This design was run with a modified .lib file in place of the original IHP SG13G2 PDK's. Gate delays, capacitances and power were changed (see the excerpt below), so these are not the results of the original IHP SG13G2. The PDK's .lef, .gds and wire RC files are unchanged.

<file path="src/rtl/cve2_multdiv_issue.sv">
// Issue side of the RV32M multiply/divide interface: latches one M-instruction, drives the
// multdiv unit, owns its intermediate registers and buffers the result toward writeback.
// Optional: define CVE2_MULDIV_DIVZERO_SHORTCUT_EN to answer divide-by-zero without issuing.
module cve2_multdiv_issue #(
  parameter int unsigned IMD_W = 34,
  parameter int unsigned RD_W  = 5
) (
  input  logic                  clk_i,
  input  logic                  rst_ni,

  input  logic                  req_valid_i,
  output logic                  req_ready_o,
  input  logic [2:0]            req_funct3_i,
  input  logic [31:0]           req_op_a_i,
  input  logic [31:0]           req_op_b_i,
  input  logic [RD_W-1:0]       req_rd_i,
  input  logic                  flush_i,

  output logic                  md_mult_en_o,
  output logic                  md_div_en_o,
  output logic                  md_mult_sel_o,
  output logic                  md_div_sel_o,
  output logic [1:0]            md_operator_o,
  output logic [1:0]            md_signed_mode_o,
  output logic [31:0]           md_op_a_o,
  output logic [31:0]           md_op_b_o,
  input  logic [2*IMD_W-1:0]    md_imd_val_d_i,
  input  logic [1:0]            md_imd_val_we_i,
  output logic [2*IMD_W-1:0]    md_imd_val_q_o,
  output logic                  md_ready_id_o,
  input  logic [31:0]           md_result_i,
  input  logic                  md_valid_i,

  output logic                  rsp_valid_o,
  input  logic                  rsp_ready_i,
  output logic [31:0]           rsp_result_o,
  output logic [RD_W-1:0]       rsp_rd_o,
  output logic                  busy_o
);

  typedef enum logic [1:0] {
    IDLE  = 2'd0,
    ISSUE = 2'd1,
    RESP  = 2'd2
  } state_e;

  state_e            state_q, state_d;
  logic [31:0]       op_a_q, op_b_q, result_q;
  logic [2:0]        funct3_q;
  logic [RD_W-1:0]   rd_q;
  logic              drop_q;
  logic [IMD_W-1:0]  imd0_q, imd1_q;
  logic              accept;
  logic              div_zero;

  assign accept = (state_q == IDLE) && req_valid_i;

`ifdef CVE2_MULDIV_DIVZERO_SHORTCUT_EN
  assign div_zero = req_funct3_i[2] && (req_op_b_i == 32'h0);
`else
  assign div_zero = 1'b0;
`endif

  // NOTE: sequential state is updated with non-blocking assignments so every register
  // samples the pre-edge values of its neighbours, independent of process ordering.
  always_ff @(posedge clk_i or negedge rst_ni) begin
    if (!rst_ni) begin
      state_q <= IDLE;
    end else begin
      state_q <= state_d;
    end
  end

  // NOTE: every signal written in an always_comb gets a default first, so no path can
  // leave it unassigned and infer a latch.
  always_comb begin
    state_d = state_q;
    unique case (state_q)
      IDLE: begin
        if (req_valid_i) begin
          state_d = div_zero ? RESP : ISSUE;
        end
      end
      ISSUE: begin
        if (md_valid_i) begin
          state_d = RESP;
        end
      end
      RESP: begin
        // A dropped result never handshakes; a flush here retires the visible response.
        if (drop_q || flush_i || rsp_ready_i) begin
          state_d = IDLE;
        end
      end
      default: state_d = IDLE;
    endcase
  end

  always_comb begin
    req_ready_o   = 1'b0;
    md_mult_en_o  = 1'b0;
    md_div_en_o   = 1'b0;
    md_mult_sel_o = 1'b0;
    md_div_sel_o  = 1'b0;
    md_ready_id_o = 1'b0;
    rsp_valid_o   = 1'b0;
    unique case (state_q)
      IDLE: req_ready_o = 1'b1;
      ISSUE: begin
        md_mult_sel_o = ~funct3_q[2];
        md_div_sel_o  = funct3_q[2];
        md_mult_en_o  = ~funct3_q[2];
        md_div_en_o   = funct3_q[2];
        md_ready_id_o = 1'b1;
      end
      RESP:    rsp_valid_o = ~drop_q;
      default: ;
    endcase
  end

  // Operator and signedness come from the latched funct3 so they stay stable while issued.
  always_comb begin
    md_operator_o    = 2'd0;
    md_signed_mode_o = 2'b00;
    unique case (funct3_q)
      3'b000: begin md_operator_o = 2'd0; md_signed_mode_o = 2'b00; end
      3'b001: begin md_operator_o = 2'd1; md_signed_mode_o = 2'b11; end
      3'b010: begin md_operator_o = 2'd1; md_signed_mode_o = 2'b01; end
      3'b011: begin md_operator_o = 2'd1; md_signed_mode_o = 2'b00; end
      3'b100: begin md_operator_o = 2'd2; md_signed_mode_o = 2'b11; end
      3'b101: begin md_operator_o = 2'd2; md_signed_mode_o = 2'b00; end
      3'b110: begin md_operator_o = 2'd3; md_signed_mode_o = 2'b11; end
      3'b111: begin md_operator_o = 2'd3; md_signed_mode_o = 2'b00; end
      default: ;
    endcase
  end

  always_ff @(posedge clk_i or negedge rst_ni) begin
    if (!rst_ni) begin
      op_a_q   <= 32'h0;
      op_b_q   <= 32'h0;
      funct3_q <= 3'b000;
      rd_q     <= '0;
      drop_q   <= 1'b0;
      result_q <= 32'h0;
    end else begin
      if (accept) begin
        op_a_q   <= req_op_a_i;
        op_b_q   <= req_op_b_i;
        funct3_q <= req_funct3_i;
        rd_q     <= req_rd_i;
        drop_q   <= 1'b0;
        if (div_zero) begin
          // funct3[1] distinguishes REM/REMU (return dividend) from DIV/DIVU (all ones).
          result_q <= req_funct3_i[1] ? req_op_a_i : 32'hFFFF_FFFF;
        end
      end
      if (state_q == ISSUE) begin
        if (flush_i) begin
          drop_q <= 1'b1;
        end
        if (md_valid_i) begin
          result_q <= md_result_i;
        end
      end
    end
  end

  // NOTE: the intermediate registers are real flops owned by this block, so they take the
  // asynchronous reset like any other state even though the multdiv unit rewrites them.
  always_ff @(posedge clk_i or negedge rst_ni) begin
    if (!rst_ni) begin
      imd0_q <= '0;
      imd1_q <= '0;
    end else begin
      if (md_imd_val_we_i[0]) begin
        imd0_q <= md_imd_val_d_i[2*IMD_W-1:IMD_W];
      end
      if (md_imd_val_we_i[1]) begin
        imd1_q <= md_imd_val_d_i[IMD_W-1:0];
      end
    end
  end

  assign md_imd_val_q_o = {imd0_q, imd1_q};
  assign md_op_a_o      = op_a_q;
  assign md_op_b_o      = op_b_q;
  assign rsp_result_o   = result_q;
  assign rsp_rd_o       = rd_q;
  assign busy_o         = (state_q != IDLE);

endmodule

</file>
<file path="config.mk">
export PLATFORM = ihp-sg13g2
export DESIGN_NAME = cve2_multdiv_issue
export DESIGN_NICKNAME = d
export VERILOG_FILES = /design/src/rtl/cve2_multdiv_issue.sv
export SDC_FILE = /design/constraint.sdc
export NUM_CORES = 1
export LEC_CHECK = 0
export ABC_AREA = 1
export BUFFER_PORTS_ARGS = -buffer_cell sg13g2_buf_2
export CAP_MARGIN = 10
export CORE_AREA = 18 18 190 193
export CTS_CLUSTER_DIAMETER = 200
export DETAILED_ROUTE_END_ITERATION = 8
export DIE_AREA = 0 0 208 211
export LIB_FILES = /design/modified/sg13g2_stdcell_typ_1p20V_25C.lib
export PLACE_DENSITY = 0.78
export SETUP_SLACK_MARGIN = 0.2
export SYNTH_ARGS = -nofsm -noshare
export SYNTH_HDL_FRONTEND = slang
export SYNTH_SLANG_ARGS = --single-unit
</file>
<file path="constraint.sdc">
create_clock -name clk_i -period 2.8 [get_ports clk_i]
set_input_delay 0.14 -clock clk_i [delete_from_list [all_inputs] [get_ports clk_i]]
set_output_delay 0.14 -clock clk_i [all_outputs]
set_load 0.01 [all_outputs]
</file>
<file path="ihp-sg13g2_excerpts/config.mk">
# From ihp-sg13g2/config.mk (excerpt)
# A value set with ?= is a default, which the design's own settings replace.
export DONT_USE_CELLS += \
sg13g2_lgcp_1 \
sg13g2_sighold \
sg13g2_slgcp_1 \
sg13g2_dfrbp_2
export CORE_MARGIN ?= 17.5
export PLACE_DENSITY ?= 0.65
export MIN_ROUTING_LAYER    ?= Metal2
export MAX_ROUTING_LAYER    ?= Metal5
</file>
<file path="ihp-sg13g2_excerpts/tech.lef">
# From ihp-sg13g2/lef/sg13g2_tech.lef (excerpt)
LAYER Metal2
  TYPE ROUTING ;
  DIRECTION VERTICAL ;
  PITCH 0.48 ;
  WIDTH 0.20 ;
END Metal2
LAYER Metal3
  TYPE ROUTING ;
  DIRECTION HORIZONTAL ;
  PITCH 0.42 ;
  WIDTH 0.20 ;
END Metal3
LAYER Metal4
  TYPE ROUTING ;
  DIRECTION VERTICAL ;
  PITCH 0.48 ;
  WIDTH 0.20 ;
END Metal4
LAYER Metal5
  TYPE ROUTING ;
  DIRECTION HORIZONTAL ;
  PITCH 0.42 ;
  WIDTH 0.20 ;
END Metal5
# From ihp-sg13g2/lef/sg13g2_stdcell.lef (excerpt)
SITE CoreSite
  CLASS CORE ;
  SIZE 0.48 BY 3.78 ;
END CoreSite
</file>
<file path="ihp-sg13g2_excerpts/setRC.tcl">
# From ihp-sg13g2/setRC.tcl (excerpt)
# Resistance in kohm and capacitance in pF, per um of wire. Final timing uses extracted values instead.
set_layer_rc -layer Metal2 -resistance 2.53519E-03 -capacitance 1.69121E-04
set_layer_rc -layer Metal3 -resistance 1.54329E-03 -capacitance 1.82832E-04
set_layer_rc -layer Metal4 -resistance 6.31424E-04 -capacitance 1.66454E-04
set_layer_rc -layer Metal5 -resistance 6.84051E-04 -capacitance 8.57431E-05
set_wire_rc -signal -resistance 2.07259E-03 -capacitance 1.73072E-04
set_wire_rc -clock -resistance 2.48603E-03 -capacitance 1.44812E-04
</file>
<file path="ihp-sg13g2_excerpts/modified/cells.lib">
/* modified .lib (not the original values) */
/* An excerpt, not the whole library; the values are the modified ones that the flow read. It holds,
   for a selection of cell families, the type with the most total area after synthesis of run 1. It
   also covers part of the worst setup path after synthesis of run 1. Some of that path's arcs have
   their delay table, with only the index points near the path's slews and loads. The other tables
   are samples, cut to their first index points. Other cells, attributes and tables are omitted. */
/* /design/modified/sg13g2_stdcell_typ_1p20V_25C.lib (modified) */
library (sg13g2_stdcell_typ_1p20V_25C) {
  delay_model : table_lookup;
  capacitive_load_unit (1,pf);
  leakage_power_unit : "1pW";
  time_unit : "1ns";
  voltage_unit : "1V";
  nom_voltage : 1.2;
  power_lut_template (POWER_7x7ds1) {
    variable_1 : input_transition_time;
    variable_2 : total_output_net_capacitance;
  }
  lu_table_template (TIMING_DELAY_7x7ds1) {
    variable_1 : input_net_transition;
    variable_2 : total_output_net_capacitance;
  }
  power_lut_template (passive_POWER_7x1ds1) {
    variable_1 : input_transition_time;
  }
  cell (sg13g2_a21oi_1) {
    area : 9.072;
    cell_leakage_power : 177.439;
    pin (Y) {
      direction : "output";
      function : "!((A1*A2)+B1)";
      timing () {
        related_pin : "A1";
        timing_sense : negative_unate;
        timing_type : combinational;
        cell_rise (TIMING_DELAY_7x7ds1) {
          index_1 ("0.0186, 0.0966, 0.174");
          index_2 ("0.001, 0.0234");
          values ( \
            "0.0450338, 0.171555", \
            "0.0697419, 0.202716", \
            "0.0832671, 0.228914" \
          );
        }
      }
    }
    pin (A1) {
      direction : "input";
      capacitance : 0.00328517;
    }
    pin (A2) {
      direction : "input";
      capacitance : 0.00332394;
    }
    pin (B1) {
      direction : "input";
      capacitance : 0.00313734;
    }
  }
  cell (sg13g2_buf_2) {
    area : 9.072;
    cell_leakage_power : 397.584;
    pin (X) {
      direction : "output";
      function : "A";
      timing () {
        related_pin : "A";
        timing_sense : positive_unate;
        timing_type : combinational;
        cell_fall (TIMING_DELAY_7x7ds1) {
          index_1 ("0.0186, 0.0966");
          index_2 ("0.001, 0.0468, 0.078");
          values ( \
            "0.0750887, 0.150759, 0.193978", \
            "0.119714, 0.196983, 0.240308" \
          );
        }
      }
    }
    pin (A) {
      direction : "input";
      capacitance : 0.00385031;
    }
  }
  cell (sg13g2_buf_4) {
    area : 14.5152;
    pin (X) {
      direction : "output";
      function : "A";
      timing () {
        related_pin : "A";
        timing_sense : positive_unate;
        timing_type : combinational;
        cell_fall (TIMING_DELAY_7x7ds1) {
          index_1 ("0.0186, 0.0966");
          index_2 ("0.001, 0.0936, 0.156");
          values ( \
            "0.0768069, 0.155775, 0.199333", \
            "0.122809, 0.203018, 0.246769" \
          );
        }
      }
    }
    pin (A) {
      direction : "input";
      capacitance : 0.00544216;
    }
  }
  cell (sg13g2_dfrbpq_1) {
    area : 48.9888;
    cell_leakage_power : 908.718;
    pin (Q) {
      direction : "output";
      function : "IQ";
      timing () {
        related_pin : "CLK";
        timing_sense : non_unate;
        timing_type : rising_edge;
        cell_fall (TIMING_DELAY_7x7ds1) {
          index_1 ("0.0186, 0.0966");
          index_2 ("0.001, 0.0234, 0.039");
          values ( \
            "0.165085, 0.223756, 0.260792", \
            "0.205327, 0.264133, 0.301315" \
          );
        }
      }
    }
    pin (CLK) {
      direction : "input";
      capacitance : 0.00332362;
      internal_power () {
        rise_power (passive_POWER_7x1ds1) {
          index_1 ("0.0186, 0.0966, 0.174");
          values ( \
            "0.0153551, 0.0148181, 0.0148548" \
          );
        }
      }
    }
    pin (D) {
      direction : "input";
      capacitance : 0.00170354;
    }
    pin (RESET_B) {
      direction : "input";
      capacitance : 0.00610399;
    }
    ff (IQ,IQN) {
      clear : "RESET_B'";
      clocked_on : "CLK";
      next_state : "D";
    }
  }
  cell (sg13g2_inv_1) {
    area : 5.4432;
    cell_leakage_power : 88.2045;
    pin (Y) {
      direction : "output";
      function : "!(A)";
      timing () {
        related_pin : "A";
        timing_sense : negative_unate;
        timing_type : combinational;
        cell_rise (TIMING_DELAY_7x7ds1) {
          index_1 ("0.0186, 0.0966");
          index_2 ("0.001, 0.0234");
          values ( \
            "0.0248833, 0.102725", \
            "0.0481984, 0.154129" \
          );
        }
      }
    }
    pin (A) {
      direction : "input";
      capacitance : 0.0029248;
    }
  }
  cell (sg13g2_mux2_1) {
    area : 18.144;
    cell_leakage_power : 374.435;
    pin (X) {
      direction : "output";
      function : "(!S*A0)+(S*A1)";
      timing () {
        related_pin : "A0";
        timing_sense : positive_unate;
        timing_type : combinational;
        cell_rise (TIMING_DELAY_7x7ds1) {
          index_1 ("0.0186, 0.0966, 0.174");
          index_2 ("0.001, 0.0234, 0.039");
          values ( \
            "0.0676534, 0.128128, 0.16614", \
            "0.0980647, 0.158824, 0.196918", \
            "0.118759, 0.180283, 0.2185" \
          );
        }
      }
      internal_power () {
        related_pin : "S";
        rise_power (POWER_7x7ds1) {
          index_1 ("0.0186, 0.0966");
          index_2 ("0.001, 0.0234, 0.039");
          values ( \
            "0.0084414, 0.00879535, 0.00882093", \
            "0.00835645, 0.00869246, 0.00874677" \
          );
        }
      }
    }
    pin (A0) {
      direction : "input";
      capacitance : 0.00380935;
    }
    pin (A1) {
      direction : "input";
      capacitance : 0.00395192;
    }
    pin (S) {
      direction : "input";
      capacitance : 0.00691892;
    }
  }
  cell (sg13g2_nand2_1) {
    area : 7.2576;
    cell_leakage_power : 155.992;
    pin (Y) {
      direction : "output";
      function : "!(A*B)";
      timing () {
        related_pin : "A";
        timing_sense : negative_unate;
        timing_type : combinational;
        cell_fall (TIMING_DELAY_7x7ds1) {
          index_1 ("0.0186, 0.0966");
          index_2 ("0.001, 0.0234");
          values ( \
            "0.0334657, 0.137798", \
            "0.0587536, 0.183815" \
          );
        }
      }
    }
    pin (A) {
      direction : "input";
      capacitance : 0.00337654;
    }
    pin (B) {
      direction : "input";
      capacitance : 0.0034844;
    }
  }
  cell (sg13g2_nor2_1) {
    area : 7.2576;
    cell_leakage_power : 150.921;
    pin (Y) {
      direction : "output";
      function : "!(A+B)";
      timing () {
        related_pin : "B";
        timing_sense : negative_unate;
        timing_type : combinational;
        cell_rise (TIMING_DELAY_7x7ds1) {
          index_1 ("0.0186, 0.0966, 0.174");
          index_2 ("0.001, 0.0234");
          values ( \
            "0.0304816, 0.14438", \
            "0.0501537, 0.174742", \
            "0.0607798, 0.203346" \
          );
        }
      }
      internal_power () {
        related_pin : "B";
        rise_power (POWER_7x7ds1) {
          index_1 ("0.0186, 0.0966, 0.174");
          index_2 ("0.001, 0.0234");
          values ( \
            "0.0019538, 0.00231924", \
            "0.00188083, 0.00209769", \
            "0.00201561, 0.00207834" \
          );
        }
      }
    }
    pin (A) {
      direction : "input";
      capacitance : 0.00419614;
    }
    pin (B) {
      direction : "input";
      capacitance : 0.0040283;
    }
  }
  cell (sg13g2_o21ai_1) {
    area : 9.072;
    cell_leakage_power : 197.558;
    pin (Y) {
      direction : "output";
      function : "!((A1+A2)*B1)";
      timing () {
        related_pin : "A1";
        timing_sense : negative_unate;
        timing_type : combinational;
        cell_rise (TIMING_DELAY_7x7ds1) {
          index_1 ("0.0186, 0.0966");
          index_2 ("0.001, 0.0234, 0.039");
          values ( \
            "0.0581521, 0.194555, 0.287956", \
            "0.082953, 0.222748, 0.316395" \
          );
        }
      }
    }
    pin (A1) {
      direction : "input";
      capacitance : 0.00451788;
    }
    pin (A2) {
      direction : "input";
      capacitance : 0.0044764;
    }
    pin (B1) {
      direction : "input";
      capacitance : 0.0043009;
    }
  }
}
</file>
The following results are with the modified .lib, not the original.
; ---- The excerpt's cells in the synthesized netlist of run 1
[synth_cell_usage]
columns = cell, n, area_um2
row1 = dfrbpq_1, 175, 8573.0
row2 = nor2_1, 182, 1320.9
row3 = mux2_1, 68, 1233.8
row4 = a21oi_1, 104, 943.5
row5 = buf_2, 27, 244.9
row6 = buf_4, 10, 145.2
row7 = nand2_1, 8, 58.1
row8 = o21ai_1, 2, 18.1
row9 = inv_1, 3, 16.3
row10 = types not in the excerpt (8), 52, 486.3
row11 = total, 631, 13040.1

; ---- Worst setup path after synthesis of run 1, arc by arc
; OpenSTA, ideal clock, no wires.
[synth_launch]
path_type = register to output
launch_clock_arrival_ns = 0.0000
[synth_path_arcs]
columns = cell, pins, edges, input_transition_ns, fanout, output_load_pF, arc_delay_ns, out_arrival_ns
row1 = dfrbpq_1, CLK -> Q, rise -> fall, 0.0000, 3, 0.0149, 0.1918, 0.1918
row2 = inv_1, A -> Y, fall -> rise, 0.0581, 2, 0.0075, 0.0635, 0.2553
row3 = nand2_1, A -> Y, rise -> fall, 0.0554, 1, 0.0038, 0.0596, 0.3149
row4 = buf_2, A -> X, fall -> fall, 0.0464, 8, 0.0351, 0.1478, 0.4627
row5 = buf_4, A -> X, fall -> fall, 0.0805, 10, 0.0393, 0.1464, 0.6091
row6 = nor2_1, B -> Y, fall -> rise, 0.0564, 2, 0.0134, 0.1058, 0.7149
row7 = buf_1, A -> X, rise -> rise, 0.1126, 1, 0.0100, 0.1402, 0.8550
[synth_path_end]
arrival_time_ns = 0.8550
required_ns = 2.6600
setup_slack_ns = 1.8050

The following results are with the modified .lib, not the original.
==> results of run 1 <==
==> power by group through the flow <==
stage | Combinational [mW] | Sequential [mW] | Clock (mW)
floorplan | 0.805 | 6.54 | 0
global placement | 1.87 | 6.47 | 0
detailed placement | 1.92 | 6.48 | 0
CTS | 2.17 | 6.44 | 2.65
global route | 2.41 | 6.52 | 2.77
finish | 2.22 | 6.47 | 2.64
==> routing by layer <==
metal	up-vias	GRT usage (%)	routed length, um
Metal1	3561	-	-
Metal2	3478	30.6	21400
Metal3	287	18.1	17100
Metal4	2	0.545	2010
Metal5	-	0	16
==> worst max-delay path by stage <==
stage	endpoint	start	slack (ps)	depth (start not counted)
after floorplan	md_div_sel_o	state_q[1]	1800	6
after global placement	md_op_a_o[22]	state_q[0]	1280	7
after detailed placement	md_op_a_o[29]	state_q[0]	1180	7
after CTS	rsp_result_o[30]	state_q[1]	850	7
after global routing	rsp_result_o[24]	state_q[1]	680	7
final	rsp_result_o[24]	state_q[1]	790	7
==> cells in the final DEF, fill, tap and decap left out <==
cell type	synthesis	layout
a21o_1	1	1
buf_1	11	103
nor2b_1	2	2
nand2_1	8	8
dlygate4sd3_1	0	197
nand2_2	1	1
inv_1	3	3
nor2_2	1	1
buf_8	2	33
a21oi_1	104	104
mux2_1	68	68
dfrbpq_1	175	175
inv_2	1	1
o21ai_1	2	2
buf_16	0	16
nor3_1	33	33
buf_2	27	363
nor2_1	182	182
==> per-stage QoR <==
| stage | instances | util [%] | setup WS [ps] |
|---|---|---|---|
| 3_3_place_gp | 1032 | 55.2 | 1280 |
| 2_1_floorplan | 631 | - | 1800 |
| 6_report | 1293 | 71.4 | 792 |
| 3_5_place_dp | 1032 | 55.2 | 1180 |
| 5_1_grt | 1293 | 71.4 | 680 |
| 4_1_cts | 1293 | 71.4 | 848 |
==> area by class of cell <==
cell class	count	area [um^2]
multi-input combinational	402	3930
sequential	175	8570
clock buffer	64	1610
timing repair buffer	648	7150
fill	1185	8510
inverter	4	23.6
==> kinds of logic (layout without fill, tap and decap cells) <==
| logic type | after synthesis | in the layout | share of synthesized area, % |
|---|---|---|---|
| compound gates | 107 | 107 | 7.47 |
| buf+inv | 54 | 716 | 4.15 |
| flops | 175 | 175 | 65.7 |
| mux | 68 | 68 | 9.46 |
| simple gates | 227 | 227 | 13.2 |
==> state kept, by name (all words and copies together), names as in the netlist <==
name	count
state_q	2
drop_q	1
imd1_q	34
md_op_a_o	32
imd0_q	34
rsp_result_o	32
md_op_b_o	32
rsp_rd_o	5
funct3_q	3
==> critical path: cells and delay by family, from the launching register on <==
kind,cells,cell delay [ps]
buf+inv,4,1140
flops,1,220
simple gates,3,530
==> repair_timing <==
| action | 4_1_cts | 5_1_grt |
|---|---|---|
| hold buffers | 197 | 0 |
| hold endpoints to repair | 178 | 0 |
| gates resized for setup | 0 | 0 |
==> results.py, run 1 <==
metrics = {
    "critical_path": {
        "crit_top_cell": "buf_1",
        "worstPathRequired_ps": 3230,
        "start_kind": "flop",
        "critPathMaxFanout": 8,
        "reg2reg_to": "rsp_result_o[24]",
        "slowest_stage": "dlygate4sd3_1",
        "critPathKind": "reg2reg",
        "end_kind": "flop",
        "r2r_slack_ps": 790,
        "ff2ff_path_depth": 7,
        "r2r-start": "state_q[1]",
        "crit_chain": "inv_1, nand2_1, buf_1, buf_1, nor3_1, dlygate4sd3_1, nor2_1",
        "critPathMaxStageDelay_ps": 520,
        "crit_arrival_ps": 2440,
    },
    "timing": {
        "rsz0062_at_grt": "no",
        "fmax_mhz": 498,
        "final_max_slew_viol_count": 0,
        "hold_viol": 0,
        "fin_skew_ps": 4.41,
        "drv_fanout": 1,
        "fin_setup_tns_ps": 0,
        "hold_slack_ps": 40.8,
        "slew_headroom_pct": 84.2,
        "fin_crit_sh_pct": 71.7,
        "worst_pin_slew_ps": 395,
        "finalSetupViolations": 0,
        "fin_crit_ps": 2010,
    },
    "floorplan": {
        "core-area_um2": 29800,
        "n_tap_cell": 0,
        "die_w_um": 208,
        "io_pins": 361,
        "fp-row-count": 46,
        "die-height_um": 211,
        "die-area_um2": 43900,
        "start_util_pct": 43.8,
    },
    "route": {
        "viasPerCell": 5.67,
        "ant_nets": 0,
        "drc": 0,
        "dr.first_iter.drc_count": 459,
        "wl_um": 40600,
        "num_vias": 7328,
        "drt_pass1_iterations": 4,
        "routedWlPerCell_um": 31.4,
    },
    "yosys": {
        "ys_top_cells_by_count": "nor2_1, dfrbpq_1, a21oi_1",
        "synth_most_common_cell": "nor2_1",
        "synth-seq-cells": 175,
        "synth_cell_types": 17,
        "yosysTopAreaCell": "dfrbpq_1",
        "ys.flop_type": "dfrbpq_1",
        "synth.top_cell.area_share_pct": 65.7,
        "synth.area.top_cells": "dfrbpq_1, nor2_1, mux2_1, a21oi_1, nor3_1",
        "synth_nets": 811,
        "ys_seq_area_share_pct": 65.7,
        "yosys_warnings": 1,
        "synth.cell_area_um2": 13000,
        "synth_area_per_cell_um2": 20.7,
        "synthCells": 631,
    },
    "power_and_ir_drop": {
        "fin_total_pwr_mw": 11.3,
        "power.switching_mw": 2.65,
        "combPwrFrac_pct": 19.6,
        "power_density_nw_per_um2": 533,
        "p_leak_nw": 1320,
        "vdd_drop_max_v": 0.0118,
        "clockPowerShare_pct": 23.3,
        "power_frac_seq_pct": 57.1,
        "swShare_pct": 23.3,
        "p_int_mw": 8.69,
    },
    "placed_design": {
        "port_buffers": 360,
        "hpwl_um": 26800,
        "placed_cell_area_um2": 16500,
        "gp_congestion": 0.612,
    },
    "clocking": {
        "htreeDepth": 5,
        "cts_buffers": 49,
        "clockRootBuffer": "buf_8",
        "clk_latency_ps": 550,
        "cts_tree": "built",
        "clockBufferDepth": 3,
        "cts_post_setup_buffers_inserted": 0,
        "path_clk_slew_ps": 40,
        "cts.sinks": 175,
    },
    "job": {
        "cap_viol_max_count": 0,
    },
    "run_status": {
        "violations": "fanout limit",
        "outcome": "complete, but fails checks",
    },
    "hold_path": {
        "holdPathEnd": "md_op_b_o[30]",
        "hold_depth": 4,
        "hp-class": "in2reg",
        "hp-start": "req_valid_i",
    },
    "final_layout": {
        "area_growth_pct": 63.2,
        "drive_gt1_share_pct": 32.1,
        "fin_nets": 1460,
        "num_antenna_cells": 0,
        "stdcell_area_um2": 21300,
    },
    "global_routing": {
        "antenna_found_initial": 0,
        "grt_pass1_wl_um": 59400,
        "grt_max_degree": 17,
        "overflow": 0,
        "first_global_vias": 7617,
        "grt_usage_pct": 12.0,
    },
}
Power figures use the tool's default switching activity.
==> inputs of run 2 (changes only) <==
Settings changed: ABC_AREA 1 to 0, CORE_AREA 18 18 190 193 to 18 18 186 189, DIE_AREA 0 0 208 211 to 0 0 204 207.
Clock period 2.8 ns to 1.95 ns, I/O delays scaled along.
The following results are with the modified .lib, not the original.
==> run 2 against run 1 <==
The run still ends with fanout limit unresolved. Clock skew up 1.6 ps. Sequential power rose by 48%. Wire length down 12%. Die area is 3.8% lower. Sequential share of layout area rose by 1.8 points. Via count fell by 22%. Register-to-register slack lost 370 ps. Critical endpoint is now rsp_result_o[31].
==> results.py, run 2 <==
metrics = {
    "route": {
        "num_vias": 5741,
        "ant_nets": 0,
        "wl_metal3_um": 14700,
        "wl_um": 35800,
        "drc": 0,
        "drt_pass1_iterations": 4,
        "viasPerCell": 5.50,
        "dr.first_iter.drc_count": 261,
        "routedWlPerCell_um": 34.3,
        "wl_metal4_um": 1420,
        "metal2_length_um": 19700,
    },
    "yosys": {
        "synth.cell_area_um2": 12400,
        "synth_cell_types": 22,
        "synth.area.top_cells": "dfrbpq_1, mux2_1, buf_16, buf_2, buf_4",
        "synth_nets": 574,
        "synth_most_common_cell": "dfrbpq_1",
        "yosysTopAreaCell": "dfrbpq_1",
        "synth-seq-cells": 175,
        "ys.flop_type": "dfrbpq_1",
        "synth.top_cell.area_share_pct": 68.9,
        "synth_comb_area_leader": "multiplexers",
        "ys_top_cells_by_count": "dfrbpq_1, mux2_1, buf_16, buf_2, buf_4",
        "yosys.area_share.simple_pct": 1.05,
        "synthCells": 394,
        "synthXorXnorAreaFrac_pct": 0.117,
        "synth.mux.area_fraction_pct": 25.1,
        "synth_area_per_cell_um2": 31.6,
        "yosys_warnings": 1,
        "synth_compound_gate_area_share_pct": 0.467,
        "ys_seq_area_share_pct": 68.9,
    },
    "clocking": {
        "cts.sinks": 175,
        "clk_latency_ps": 550,
        "path_clk_slew_ps": 40,
        "cts_resized": 0,
        "clockRootBuffer": "buf_8",
        "htreeDepth": 5,
        "cts_tree": "built",
        "cts_buffers": 49,
        "clockBufferDepth": 3,
    },
    "critical_path": {
        "crit_arrival_ps": 1950,
        "ff2ff_path_depth": 4,
        "r2r-start": "state_q[0]",
        "start_kind": "flop",
        "worstPathRequired_ps": 2370,
        "end_kind": "flop",
        "critPathKind": "reg2reg",
        "r2r_slack_ps": 420,
        "reg2reg_to": "rsp_result_o[31]",
        "critPathLaunch": "state_q[0]",
        "critPathMaxFanout": 8,
    },
    "placed_design": {
        "placed_cell_area_um2": 15700,
        "gp_congestion": 0.596,
        "hpwl_um": 23000,
        "port_buffers": 360,
    },
    "hold_path": {
        "holdPathEnd": "imd1_q[1]",
        "hp-class": "in2reg",
        "hp-start": "md_imd_val_we_i[1]",
        "hold_depth": 3,
    },
    "floorplan": {
        "die-height_um": 207,
        "core-area_um2": 28500,
        "n_tap_cell": 0,
        "io_pins": 361,
        "die-area_um2": 42200,
        "die_w_um": 204,
        "start_util_pct": 43.6,
        "fp-row-count": 45,
    },
    "power_and_ir_drop": {
        "vdd_drop_max_v": 0.00863,
        "power_density_nw_per_um2": 814,
        "p_leak_nw": 1290,
    },
    "timing": {
        "fmax_mhz": 655,
        "hold_viol": 0,
        "fin_setup_tns_ps": 0,
        "drv_fanout": 1,
        "fin_crit_sh_pct": 78.2,
        "worst_pin_slew_ps": 382,
        "final_max_slew_viol_count": 0,
        "rsz0062_at_grt": "no",
        "slew_headroom_pct": 84.8,
        "fin_skew_ps": 6.01,
        "finalSetupViolations": 0,
        "fin_crit_ps": 1530,
    },
    "final_layout": {
        "layout_commonest_cell": "buf_2",
        "fill_cells": 1047,
        "num_antenna_cells": 0,
        "fin_nets": 1211,
        "drive_gt1_share_pct": 40.8,
        "layout_common_cells": "buf_2, dlygate4sd3_1, dfrbpq_1, mux2_1, buf_1",
        "stdcell_area_um2": 20400,
        "top_regs": "imd0_q: 34 flops, imd1_q: 34 flops",
        "area_growth_pct": 63.8,
    },
    "global_routing": {
        "antenna_found_initial": 0,
        "overflow": 0,
        "grt_max_degree": 17,
        "first_global_vias": 6063,
        "grt_usage_pct": 10.8,
        "grt_pass1_wl_um": 50100,
    },
    "job": {
        "cap_viol_max_count": 0,
    },
    "run_status": {
        "outcome": "complete, but fails checks",
        "violations": "fanout limit",
    },
}
## run 2: cells by family after synthesis
| logic type | count (synthesis) |
|---|---|
| DFF | 175 |
| AOI/OAI and AO/OA | 6 |
| muxes | 172 |
| and+or+nand+nor | 14 |
| buffers and inverters | 26 |
| xor gates and xnor gates | 1 |
## run 2: metal layers
layer   vias up  part of all wire (%)  GRT usage [%]
Metal1     2829                     -              -
Metal4        0                   4.0          0.624
Metal5        -                     0              0
Metal3      147                    41           15.7
Metal2     2765                    55           28.6
## run 2: power by group
group / switching (mW) / total, mW / internal, mW
sequential: 0.582 / 9.58 / 8.99
clock: 1.44 / 3.79 / 2.35
combinational: 1.44 / 3.23 / 1.79
total: 3.46 / 16.6 / 13.1
## run 2: worst max path at each step
stage                                  end  depth (start not counted)
after floorplan                funct3_q[0]                          6
after global placement         rsp_rd_o[0]                          6
after detailed placement     md_op_a_o[30]                          6
after CTS                 rsp_result_o[31]                          4
after global routing      rsp_result_o[31]                          4
final                     rsp_result_o[31]                          4
## run 2: final cells by class
class                   instances  area [um^2]  area share [%]
inverters                       3         21.8           0.107
multi-input cells             193         3330            16.3
clock buffers                  64         1610            7.92
flip-flops and latches        175         8570            42.1
repair buffers                609         6840            33.6
## run 2: through the flow
stage / setup slack [ps] / instances / power [mW] / util, % / hold slack, ps
2_1_floorplan: 832 / 394 / 11.1 / - / 201
3_3_place_gp: 597 / 790 / 12.4 / 55.0 / 297
3_5_place_dp: 529 / 790 / 12.5 / 55.0 / 298
4_1_cts: 433 / 1026 / 16.5 / 70.5 / -268
5_1_grt: 317 / 1044 / 17.1 / 71.5 / 45.0
6_report: 424 / 1044 / 16.6 / 71.5 / 69.1
## run 2: worst max-delay path, cell delays in order (launching register included)
cell,delay [ps]
dfrbpq_1,280
nor2b_2,170
nand2_1,310
mux2_1,180
dlygate4sd3_1,470
## run 2: repair_timing
item	4_1_cts	5_1_grt
endpoints found under the hold margin	176	16
setup buffers	0	0
hold buffers	172	18
